<file path="config.mk">
export PLATFORM = ihp-sg13g2
export DESIGN_NAME = bram_rd_responder
export DESIGN_NICKNAME = d
export VERILOG_FILES = /design/src/rtl/bram_rd_pkg.sv /design/src/rtl/bram_rd_responder_word_sel.sv /design/src/rtl/bram_rd_responder.sv
export SDC_FILE = /design/constraint.sdc
export NUM_CORES = 1
export LEC_CHECK = 0
export BUFFER_PORTS_ARGS = -buffer_cell sg13g2_buf_2
export CAP_MARGIN = 20
export CORE_UTILIZATION = 25
export CTS_BUF_LIST = sg13g2_buf_4 sg13g2_buf_8
export DETAILED_ROUTE_END_ITERATION = 8
export GPL_ROUTABILITY_DRIVEN = 0
export HOLD_SLACK_MARGIN = 0.02
export PLACE_DENSITY = 0.54
export SLEW_MARGIN = 0
export SYNTH_ARGS = -nofsm -noshare
export SYNTH_HDL_FRONTEND = slang
export SYNTH_SLANG_ARGS = --single-unit
</file>
<file path="constraint.sdc">
create_clock -name i_clk -period 1.5 [get_ports i_clk]
set_input_delay 0.075 -clock i_clk [delete_from_list [all_inputs] [get_ports i_clk]]
set_output_delay 0.075 -clock i_clk [all_outputs]
set_load 0.02 [all_outputs]
</file>
<file path="src/rtl/bram_rd_pkg.sv">
// Shared constants, FSM encoding and word-index helper for the BRAM read responder.
package bram_rd_pkg;
  localparam int ADDR_W         = 13;
  localparam int LINE_ADDR_W    = 9;
  localparam int WORD_W         = 32;
  localparam int LINE_W         = 512;
  localparam int WORDS_PER_LINE = 16;
  localparam int IDX_W          = 4;
  localparam int CNT_W          = 3;

  localparam logic [1:0] ST_IDLE  = 2'd0;
  localparam logic [1:0] ST_ISSUE = 2'd1;
  localparam logic [1:0] ST_WAIT  = 2'd2;
  localparam logic [1:0] ST_VALID = 2'd3;

  // Word accesses pick the addressed word; line accesses report word 0.
  function automatic logic [IDX_W-1:0] word_idx(input logic acc32, input logic [ADDR_W-1:0] addr);
    return acc32 ? addr[IDX_W-1:0] : '0;
  endfunction
endpackage

</file>
<file path="src/rtl/bram_rd_responder_word_sel.sv">
// 16:1 combinational word multiplexer over a 512-bit line.
module bram_word_sel
  import bram_rd_pkg::*;
(
  input  logic [LINE_W-1:0] line_i,
  input  logic [IDX_W-1:0]  idx_i,
  output logic [WORD_W-1:0] word_o
);
  assign word_o = line_i[idx_i*WORD_W +: WORD_W];
endmodule

</file>
<file path="src/rtl/bram_rd_responder.sv">
// BRAM read responder: accepts a level-handshake read, issues one BRAM enable,
// waits RD_LATENCY cycles, then holds line/word data valid until ready drops.
module bram_rd_responder
  import bram_rd_pkg::*;
#(
  parameter int RD_LATENCY = 1
) (
  input  logic                   i_clk,
  input  logic                   i_rst,
  input  logic                   i_bram_access_type,
  input  logic [ADDR_W-1:0]      i_bram_rd_addr,
  input  logic                   i_bram_rd_addr_ready,
  output logic                   o_bram_data_valid,
  output logic [WORD_W-1:0]      o_bram_data,
  output logic [LINE_W-1:0]      o_bram_line,
  output logic                   o_mem_en,
  output logic [LINE_ADDR_W-1:0] o_mem_addr,
  input  logic [LINE_W-1:0]      i_mem_dout,
  output logic                   o_busy
);
  logic [1:0]        state_q, state_d;
  logic              type_q, type_d;
  logic [ADDR_W-1:0] addr_q, addr_d;
  logic [CNT_W-1:0]  cnt_q, cnt_d;
  logic              valid_q, valid_d;
  logic [WORD_W-1:0] data_q, data_d;
  logic [LINE_W-1:0] line_q, line_d;
  logic [WORD_W-1:0] sel_word;

  bram_word_sel u_word_sel (
    .line_i (i_mem_dout),
    .idx_i  (word_idx(type_q, addr_q)),
    .word_o (sel_word)
  );

  // Next-state logic; ready low in any busy state returns to IDLE and drops pending data.
  always_comb begin
    state_d = state_q;
    type_d  = type_q;
    addr_d  = addr_q;
    cnt_d   = cnt_q;
    valid_d = valid_q;
    data_d  = data_q;
    line_d  = line_q;
    case (state_q)
      ST_IDLE: begin
        if (i_bram_rd_addr_ready) begin
          type_d  = i_bram_access_type;
          addr_d  = i_bram_rd_addr;
          state_d = ST_ISSUE;
        end
      end
      ST_ISSUE: begin
        if (!i_bram_rd_addr_ready) begin
          state_d = ST_IDLE;
        end else begin
          cnt_d   = CNT_W'(RD_LATENCY);
          state_d = ST_WAIT;
        end
      end
      ST_WAIT: begin
        cnt_d = cnt_q - 1'b1;
        if (!i_bram_rd_addr_ready) begin
          state_d = ST_IDLE;
        end else if (cnt_q == CNT_W'(1)) begin
          line_d  = i_mem_dout;
          data_d  = sel_word;
          valid_d = 1'b1;
          state_d = ST_VALID;
        end
      end
      default: begin
        if (!i_bram_rd_addr_ready) begin
          valid_d = 1'b0;
          data_d  = '0;
          line_d  = '0;
          state_d = ST_IDLE;
        end
      end
    endcase
  end

  // State and output registers with synchronous reset.
  always_ff @(posedge i_clk) begin
    if (i_rst) begin
      state_q <= ST_IDLE;
      type_q  <= 1'b0;
      addr_q  <= '0;
      cnt_q   <= '0;
      valid_q <= 1'b0;
      data_q  <= '0;
      line_q  <= '0;
    end else begin
      state_q <= state_d;
      type_q  <= type_d;
      addr_q  <= addr_d;
      cnt_q   <= cnt_d;
      valid_q <= valid_d;
      data_q  <= data_d;
      line_q  <= line_d;
    end
  end

  assign o_mem_en          = (state_q == ST_ISSUE);
  assign o_mem_addr        = o_mem_en ? addr_q[ADDR_W-1 -: LINE_ADDR_W] : '0;
  assign o_busy            = (state_q != ST_IDLE);
  assign o_bram_data_valid = valid_q;
  assign o_bram_data       = data_q;
  assign o_bram_line       = line_q;
endmodule

</file>
==> impl_metrics.env, run 1 <==
export IMPL_status="finished, violations left"
export IMPL_failed_checks="fanout limit, setup timing"
export IMPL_finalCriticalPeriod_ps=1530
export IMPL_metal2_length_mm=111
export IMPL_synthFlopType="dfrbpq_1"
export IMPL_cts_buffer_depth=3
export IMPL_path_cells="buf_4, nand2b_1, buf_8, buf_4, o21ai_1, buf_2, nand3_1, nand3_1"
export IMPL_h_tree_depth=4
export IMPL_synth_comb_area_leader="compound AO/OA/AOI/OAI gates"
export IMPL_tap_cells=0
export IMPL_p_int_mw=27.0
export IMPL_syn_cell_area_sq_um=49500
export IMPL_worst_slack_ps=-32.1
export IMPL_synth_compound_gate_area_share_pct=16.7
export IMPL_finClkSkew_ps=19.6
export IMPL_grt_total_usage_pct=11.7
export IMPL_crit_path_end_kind="register"
export IMPL_rsz0062_at_grt="yes"
export IMPL_required_ps=1780
export IMPL_rows=117
export IMPL_layout_nets=5627
export IMPL_crit_path_max_fanout=8
export IMPL_p_leak_nw=8060
export IMPL_grt_pass1_wl_mm=289
export IMPL_finalPower_mw=33.0
export IMPL_slew_violations=0
export IMPL_maxCapViolations=0
export IMPL_synth_common_cells="dfrbpq_1 (564), a22oi_1 (543), nor2_1 (517)"
export IMPL_finalCritPeriodShare_pct=102
export IMPL_fin_util_pct=38.9
export IMPL_power_frac_comb_pct=10.5
export IMPL_grt_ovfl_total=0
export IMPL_cts_sinks=564
export IMPL_p_sw_share_pct=18.1
export IMPL_yosys_top_cells_area="dfrbpq_1 (56%), a22oi_1 (12%), nor2_1 (7.6%), mux2_1 (3.4%), buf_8 (2.9%)"
export IMPL_dp_hpwl_mm=182
export IMPL_setup_violations=3
export IMPL_drc=0
export IMPL_max_freq_ghz=0.653
export IMPL_hp_class="in -> reg"
export IMPL_numPortBuffers=1084
export IMPL_antenna_found_initial=3
export IMPL_syn_area_per_cell_sq_um=19.1
export IMPL_antenna_left=0
export IMPL_cpLargestDelayFamily="buffers and inverters"
export IMPL_cts_buffers=89
export IMPL_dieArea_sq_um=230000
export IMPL_crit_type="reg -> reg"
export IMPL_grt_pass1_vias=30600
export IMPL_p_sw_mw=5.99
export IMPL_yosys_cell_count_top_type="dfrbpq_1"
export IMPL_ys_ff_latch=564
export IMPL_grt_max_degree=17
export IMPL_via_per_inst=5.89
export IMPL_drv_fanout=1
export IMPL_max_stage_delay_ps=350
export IMPL_areaGrowthSynthToFinish_pct=54.5
export IMPL_vias=30100
export IMPL_crit_arrival_ps=1810
export IMPL_synth_cell_types=32
export IMPL_start_kind="register"
export IMPL_clkLatencyLatePin_ps=410
export IMPL_pin_count=1085
export IMPL_yosys_area_top_type_share_pct=55.9
export IMPL_synth_largest_area_cell="dfrbpq_1"
export IMPL_dr_pass1_iters=5
export IMPL_dr_wl_metal3_mm=97.1
export IMPL_syn_inst=2586
export IMPL_seqPwrFrac_pct=61.9
export IMPL_die_width_microns=480
export IMPL_ys_seq_area_share_pct=55.9
export IMPL_start_util_pct=25.2
export IMPL_dieHeight_microns=480
export IMPL_diodes=0
export IMPL_powerDensity_nw_per_um2=432
export IMPL_ys_warn_count=1
export IMPL_synthMuxAreaShare_pct=5.91
export IMPL_synthSimpleGateAreaFrac_pct=13.4
export IMPL_initialDrtViolationCount=2226
export IMPL_critical_path_buf_inv_count=4
export IMPL_drive_above_1_share_pct=28.6
export IMPL_vdd_ir_drop_max_mv=10.8
export IMPL_finalNonFillerCells=5112
export IMPL_core_area_sq_um=197000
export IMPL_synth_xor_area_share_pct=0.0293
export IMPL_slew_headroom_pct=83.2
export IMPL_dp_cells=4468
export IMPL_avgRoutedWirePerCell_microns=42.7
export IMPL_wl_metal4_mm=9.41
export IMPL_clkTransAtPathRegs_ps=40
export IMPL_slowest_stage="o21ai_1"
export IMPL_cts_tree="done"
export IMPL_hold_viol_final=0
export IMPL_setup_tns_final_ps=-66.0
export IMPL_root_buffer="buf_8"
export IMPL_clkPwrFrac_pct=27.6
export IMPL_drt_total_wl_mm=218
export IMPL_tightestPinTransition_ps=421
==> through the flow <==
stage	setup slack, ps	area (sq um)	hold slack (ps)
2_1_floorplan	367	53600	181
3_3_place_gp	-184	64800	248
3_5_place_dp	-370	64900	251
4_1_cts	-13.0	76100	141
5_1_grt	-88.8	76500	78.1
6_report	-32.1	76500	232
==> registers in the layout, indices dropped and copies added (netlist names) <==
| name | cells |
|---|---|
| cnt_q | 3 |
| o_bram_line | 512 |
| o_bram_data | 32 |
| state_q | 2 |
| o_bram_data_valid | 1 |
| addr_q | 13 |
| type_q | 1 |
==> cell usage in the layout (no fill, tap or decap), types with 14 or more instances in the layout <==
cell and count:
a21oi_1 47, a221oi_1 65, a22oi_1 543, and2_1 14
buf_1 280, buf_2 1206, buf_4 46, buf_8 174
dfrbpq_1 561, dlygate4sd3_1 529, mux2_1 94, mux4_1 32
nand2_1 97, nand3_1 94, nand3b_1 33, nor2_1 516
nor2b_1 27, o21ai_1 99, or2_1 32, tiehi 564
==> final cells by class <==
type,instances,area [sq um]
inverter,6,39.9
clock inverter,6,32.7
sequential,564,27600
clock buffer,99,2340
tie,564,4090
fill,12200,120000
timing repair buffer,2143,24400
multi-input combinational,1730,18000
==> worst reg2reg max path, stage delays in order (launching register included) <==
cell and delay [ps]:
dfrbpq_1 190, buf_4 100, nand2b_1 110, buf_8 110
buf_4 100, o21ai_1 350, buf_2 180, nand3_1 190
nand3_1 70
==> kinds of logic (layout without fill, tap and decap cells) <==
| family | after synthesis | count (layout) |
|---|---|---|
| other | 1 | 564 |
| AOI/OAI and AO/OA | 765 | 765 |
| muxes | 126 | 126 |
| buffers and inverters | 291 | 2254 |
| DFF | 564 | 564 |
| and+or+nand+nor | 838 | 838 |
| xor gates and xnor gates | 1 | 1 |
==> per-layer routing <==
layer / share of wire, % / vias up / global-route usage, %
Metal1: - / 14400 / -
Metal2: 51 / 14500 / 28.3
Metal3: 44 / 1068 / 18.9
Metal4: 4.3 / 42 / 0.437
Metal5: 0.43 / - / 0.124
==> timing repair <==
action | 4_1_cts | 5_1_grt
endpoints found under the setup margin | 70 | 176
hold endpoints to repair | 558 | 0
setup buffers | 7 | 5
gates cloned | 0 | 0
pin swaps | 15 | 41
resized for setup | 36 | 70
hold buffers | 529 | 0
==> power by group through the flow <==
stage	registers, mW	logic (mW)	clock network [mW]
after floorplan	20.7	1.07	0
after global placement	20.7	2.43	0
after detailed placement	20.7	2.43	0
after CTS	20.4	3.37	9.21
after global routing	20.4	3.70	9.79
final	20.4	3.47	9.13
==> worst paths after layout <==
kind / startpoint / end / slack [ps] / cells past startpoint
worst min register to register: addr_q[12]$_SDFFE_PP0P_ / addr_q[12]$_SDFFE_PP0P_ / 300 / 2
worst max register to register: addr_q[1]$_SDFFE_PP0P_ / o_bram_data[18]$_SDFFE_PP0P_ / -30 / 8
worst min-delay path: i_bram_rd_addr[6] / addr_q[6]$_SDFFE_PP0P_ / 230 / 4
worst max-delay path: addr_q[1]$_SDFFE_PP0P_ / o_bram_data[18]$_SDFFE_PP0P_ / -30 / 8
(Power assumes the default switching activity.)
==> inputs of run 2 (changes only) <==
--- a/config.mk
+++ b/config.mk
@@ -7,6 +7,7 @@
 export LEC_CHECK = 0
 export BUFFER_PORTS_ARGS = -buffer_cell sg13g2_buf_2
 export CAP_MARGIN = 20
+export CORE_ASPECT_RATIO = 1.25
 export CORE_UTILIZATION = 25
 export CTS_BUF_LIST = sg13g2_buf_4 sg13g2_buf_8
 export DETAILED_ROUTE_END_ITERATION = 8
==> run 2 against run 1 <==
  * The run still ends with fanout limit, setup timing unresolved
  * Hold slack got worse by 10 ps
  * Critical path type unchanged
  * Combinational power rose by 11%
  * Worst setup slack got worse by 81 ps
  * Design area rose by 2.6%
  * Fmax fell by 5.0%
  * First-iteration DRC count rose by 4.1%
  * Sequential power barely moved
  * Via count rose by 0.43%
==> impl_metrics.env, run 2 (same netlist as run 1, synthesis figures left out) <==
export IMPL_min_from="i_bram_rd_addr[4]"
export IMPL_cts_buffers=89
export IMPL_final_common_cell="buf_2"
export IMPL_status="finished, violations left"
export IMPL_crit_path_max_fanout=8
export IMPL_rsz0062_at_grt="yes"
export IMPL_vias=30200
export IMPL_pin_count=1085
export IMPL_dr_max_layer_used="Metal5"
export IMPL_grt_pass1_vias=30800
export IMPL_finalCriticalPeriod_ps=1610
export IMPL_rows=131
export IMPL_worst_slack_ps=-113
export IMPL_tap_cells=0
export IMPL_grt_ovfl_total=0
export IMPL_antenna_found_initial=1
export IMPL_antenna_left=0
export IMPL_numPortBuffers=1084
export IMPL_failed_checks="fanout limit, setup timing"
export IMPL_clkPwrFrac_pct=27.1
export IMPL_start_kind="register"
export IMPL_power_frac_comb_pct=11.6
export IMPL_p_sw_mw=6.11
export IMPL_drive_above_1_share_pct=30.0
export IMPL_cts_tree="done"
export IMPL_seqPwrFrac_pct=61.3
export IMPL_cts_buffer_depth=3
export IMPL_vdd_ir_drop_max_mv=13.3
export IMPL_areaGrowthSynthToFinish_pct=58.5
export IMPL_tightestPinTransition_ps=398
export IMPL_whs_ps=222
export IMPL_setup_violations=8
export IMPL_drv_fanout=1
export IMPL_wl_metal4_mm=8.09
export IMPL_seqCellArea_sq_um=27600
export IMPL_layout_nets=5701
export IMPL_start_util_pct=25.1
export IMPL_dieHeight_microns=532
export IMPL_drc=0
export IMPL_metal2_length_mm=110
export IMPL_cts_sinks=564
export IMPL_clkTransAtPathRegs_ps=40
export IMPL_min_path_cells=4
export IMPL_slew_violations=0
export IMPL_cp_startpoint="addr_q[2]$_SDFFE_PP0P_"
export IMPL_slew_headroom_pct=84.1
export IMPL_maxCapViolations=0
export IMPL_n_fill_cell=12100
export IMPL_crit_arrival_ps=1900
export IMPL_hp_class="in -> reg"
export IMPL_hold_end="addr_q[4]$_SDFFE_PP0P_"
export IMPL_grt_max_degree=17
export IMPL_p_int_mw=27.2
export IMPL_via_per_inst=5.83
export IMPL_finClkSkew_ps=20.8
export IMPL_dp_hpwl_mm=183
export IMPL_dr_pass1_iters=7
export IMPL_place_ws_ps=-265
export IMPL_reg2reg_depth=10
export IMPL_initialDrtViolationCount=2318
export IMPL_drt_total_wl_mm=222
export IMPL_diodes=0
export IMPL_crit_type="reg -> reg"
export IMPL_grt_pass1_wl_mm=295
export IMPL_timing_rr_end="o_bram_data[4]$_SDFFE_PP0P_"
export IMPL_max_freq_ghz=0.620
export IMPL_finalCritPeriodShare_pct=108
export IMPL_root_buffer="buf_8"
export IMPL_r2r_start="addr_q[2]$_SDFFE_PP0P_"
export IMPL_p_leak_nw=8010
export IMPL_clkLatencyLatePin_ps=420
export IMPL_multi_input_area_sq_um=18100
export IMPL_hold_viol_final=0
export IMPL_finalPower_mw=33.3
export IMPL_h_tree_depth=4
export IMPL_setup_tns_final_ps=-265
export IMPL_rrSetupSlack_ps=-110
export IMPL_required_ps=1790
export IMPL_dieArea_sq_um=230000
export IMPL_crit_path_end_kind="register"
export IMPL_finalNonFillerCells=5183
export IMPL_dp_cells=4511
export IMPL_avgRoutedWirePerCell_microns=42.8
export IMPL_grt_total_usage_pct=12.0
export IMPL_die_width_microns=433
export IMPL_p_sw_share_pct=18.3
export IMPL_core_area_sq_um=197000
export IMPL_final_cell_mix="buf_2 (1214), tiehi (564), dfrbpq_1 (559)"
export IMPL_powerDensity_nw_per_um2=425
export IMPL_dr_wl_metal3_mm=103
export IMPL_largest_reg_flops=512
[run 2: how the worst max path moves through the flow]
stage / cells past startpoint / slack (ps) / endpoint
floorplan: 10 / 370 / o_bram_line[0]$_SDFFE_PP0P_
global placement: 9 / -300 / o_bram_data[8]$_SDFFE_PP0P_
CTS: 9 / -140 / o_bram_data[8]$_SDFFE_PP0P_
global route: 9 / -210 / o_bram_data[8]$_SDFFE_PP0P_
finish: 10 / -110 / o_bram_data[4]$_SDFFE_PP0P_
detailed placement: 9 / -270 / o_bram_data[8]$_SDFFE_PP0P_
[run 2: critical path, stage by stage, from the launching register on]
cell and delay (ps):
dfrbpq_2 200, buf_8 90, buf_16 80, buf_16 70
buf_4 100, mux2_1 170, a221oi_1 80, o21ai_1 190
nand3_1 290, buf_4 150, nand3_1 40
[run 2: final cells by class]
cell class | count | area share [%]
Multi-Input combinational cell | 1730 | 23.0
Sequential cell | 564 | 35.2
Clock buffer | 97 | 2.92
Inverter | 6 | 0.0463
Timing Repair Buffer | 2217 | 33.5
Tie cell | 564 | 5.22
Clock inverter | 5 | 0.0486
[run 2: per-layer routing]
metal   GRT usage [%]  vias up
Metal3           20.1      991
Metal4          0.441       14
Metal5         0.0513        -
Metal1              -    14600
Metal2           28.2    14600
[run 2: metrics by stage]
step	util [%]	area (sq um)
6_report	39.8	78400
5_1_grt	39.8	78400
4_1_cts	39.2	77100
3_5_place_dp	33.3	65500
3_3_place_gp	33.3	65500
2_1_floorplan	-	53600
[run 2: power groups by stage]
stage          combinational, mW  sequential [mW]  clock (mW)
2_1_floorplan               1.07             20.7           0
3_3_place_gp                2.67             20.7           0
3_5_place_dp                2.66             20.7           0
4_1_cts                     3.62             20.4        9.10
5_1_grt                     4.09             20.4        9.69
6_report                    3.86             20.4        9.03
[run 2: timing repair]
| action | in CTS | in global routing |
|---|---|---|
| setup buffers | 19 | 37 |
| endpoints found under the setup margin | 60 | 302 |
| pin swaps | 58 | 136 |
| hold buffers | 529 | 0 |
| cloned | 0 | 0 |
| endpoints found under the hold margin | 548 | 0 |
| resized for setup | 66 | 187 |
==> inputs of run 3 (changes only) <==
--- a/config.mk
+++ b/config.mk
@@ -14,6 +14,7 @@
 export GPL_ROUTABILITY_DRIVEN = 0
 export HOLD_SLACK_MARGIN = 0.02
 export PLACE_DENSITY = 0.54
+export RECOVER_POWER = 25
 export SLEW_MARGIN = 0
 export SYNTH_ARGS = -nofsm -noshare
 export SYNTH_HDL_FRONTEND = slang
==> run 3 against run 2 <==
  * The run still ends with fanout limit, setup timing unresolved
  * Hold slack got worse by 2.3 ps
  * Clock skew rose by 0.50 ps
  * Clock power barely moved
  * Critical path type unchanged
  * Largest power group unchanged
==> impl_metrics.env, run 3 (same netlist as run 1, synthesis figures left out) <==
export IMPL_grt_pass1_wl_mm=295
export IMPL_drive_above_1_share_pct=24.9
export IMPL_crit_path_end_kind="register"
export IMPL_cts_buffer_depth=3
export IMPL_antenna_found_initial=1
export IMPL_dp_hpwl_mm=183
export IMPL_clkLatencyLatePin_ps=430
export IMPL_p_leak_nw=8010
export IMPL_whs_ps=220
export IMPL_powerDensity_nw_per_um2=428
export IMPL_rsz0062_at_grt="yes"
export IMPL_vias=30200
export IMPL_crit_path_max_fanout=8
export IMPL_slew_violations=0
export IMPL_finalCriticalPeriod_ps=1600
export IMPL_rrSetupSlack_ps=-100
export IMPL_max_freq_ghz=0.626
export IMPL_grt_max_degree=17
export IMPL_via_per_inst=5.83
export IMPL_diodes=0
export IMPL_crit_type="reg -> reg"
export IMPL_start_kind="register"
export IMPL_r2r_start="addr_q[2]$_SDFFE_PP0P_"
export IMPL_cts_tree="done"
export IMPL_status="finished, violations left"
export IMPL_metal2_usage_pct=28.2
export IMPL_numPortBuffers=1084
export IMPL_gr_usage_metal3_pct=20.1
export IMPL_drv_fanout=1
export IMPL_tap_cells=0
export IMPL_pin_count=1085
export IMPL_cts_sinks=564
export IMPL_avgRoutedWirePerCell_microns=42.8
export IMPL_setup_tns_final_ps=-286
export IMPL_drt_total_wl_mm=222
export IMPL_areaGrowthSynthToFinish_pct=57.5
export IMPL_reg2reg_depth=10
export IMPL_finClkSkew_ps=21.3
export IMPL_grt_pass1_vias=30800
export IMPL_final_common_cell="buf_2"
export IMPL_hold_viol_final=0
export IMPL_tightestPinTransition_ps=384
export IMPL_finalCritPeriodShare_pct=106
export IMPL_timing_rr_end="o_bram_data[4]$_SDFFE_PP0P_"
export IMPL_grt_use_metal4_pct=0.441
export IMPL_cts_buffers=89
export IMPL_setup_violations=8
export IMPL_vdd_ir_drop_max_mv=13.3
export IMPL_antenna_left=0
export IMPL_worst_slack_ps=-96.4
export IMPL_largest_reg_flops=512
export IMPL_root_buffer="buf_8"
export IMPL_rows=131
export IMPL_clkTransAtPathRegs_ps=40
export IMPL_die_width_microns=433
export IMPL_drc=0
export IMPL_top_usage_layer="Metal2"
export IMPL_required_ps=1790
export IMPL_layout_nets=5701
export IMPL_dieArea_sq_um=230000
export IMPL_grt_total_usage_pct=12.0
export IMPL_initialDrtViolationCount=2420
export IMPL_min_path_cells=4
export IMPL_crit_end="o_bram_data[4]$_SDFFE_PP0P_"
export IMPL_h_tree_depth=4
export IMPL_failed_checks="fanout limit, setup timing"
export IMPL_core_area_sq_um=197000
export IMPL_hp_class="in -> reg"
export IMPL_final_cell_mix="buf_2 (948), tiehi (564), dfrbpq_1 (559)"
export IMPL_start_util_pct=25.1
export IMPL_grt_ovfl_total=0
export IMPL_crit_arrival_ps=1890
export IMPL_dieHeight_microns=532
export IMPL_maxCapViolations=0
export IMPL_slew_headroom_pct=84.7
export IMPL_dr_pass1_iters=5
export IMPL_cp_startpoint="addr_q[2]$_SDFFE_PP0P_"
run 3: per-layer routing:
metal | up-vias | wire (microns)
Metal3 | 1008 | 104000
Metal5 | - | 420
Metal2 | 14600 | 110000
Metal4 | 23 | 8200
Metal1 | 14600 | -
run 3: critical path: stages (launching register included):
cell and delay [ps]:
dfrbpq_2 200, buf_8 90, buf_16 80, buf_16 70, buf_4 110, mux2_1 170
a221oi_1 80, o21ai_1 180, nand3_1 290, buf_4 150, nand3_1 40
run 3: power breakdown:
part	switching [mW]	internal [mW]
Sequential	0.0295	20.4
Combinational	1.82	2.02
Clock	4.27	4.78
run 3: cell type report:
type | count | area (sq um)
sequential | 564 | 27600
timing repair buffer | 2217 | 25800
clock inverter | 5 | 38.1
fill | 12200 | 119000
tie | 564 | 4090
clock buffer | 97 | 2290
multi-input combinational | 1730 | 18000
inverter | 6 | 36.3
run 3: per-stage QoR:
stage               power [mW]  cell area [sq um]  std cells  utilization [%]  setup slack (ps)
floorplan                 21.7              53600       3149                -               367
CTS                       33.2              77100       5158             39.2              -142
finish                    33.3              77900       5183             39.6             -96.4
global placement          23.3              65500       4511             33.3              -296
global route              34.2              77900       5183             39.6              -210
detailed placement        23.3              65500       4511             33.3              -265
run 3: how the worst min path moves through the flow:
stage	start	endpoint	slack [ps]
global route	i_mem_dout[114]	o_bram_line[114]$_SDFFE_PP0P_	110
floorplan	i_bram_rd_addr[0]	addr_q[0]$_SDFFE_PP0P_	180
global placement	i_bram_rd_addr[7]	addr_q[7]$_SDFFE_PP0P_	250
detailed placement	i_bram_rd_addr[9]	addr_q[9]$_SDFFE_PP0P_	250
finish	i_bram_rd_addr[4]	addr_q[4]$_SDFFE_PP0P_	220
CTS	i_bram_rd_addr[4]	addr_q[4]$_SDFFE_PP0P_	120
run 3: timing repair:
action | in CTS | in global routing
hold buffers | 529 | 0
setup endpoints to repair | 60 | 302
gates resized for setup | 66 | 187
hold endpoints to repair | 548 | 0
setup buffers | 19 | 37
pin swaps | 58 | 136
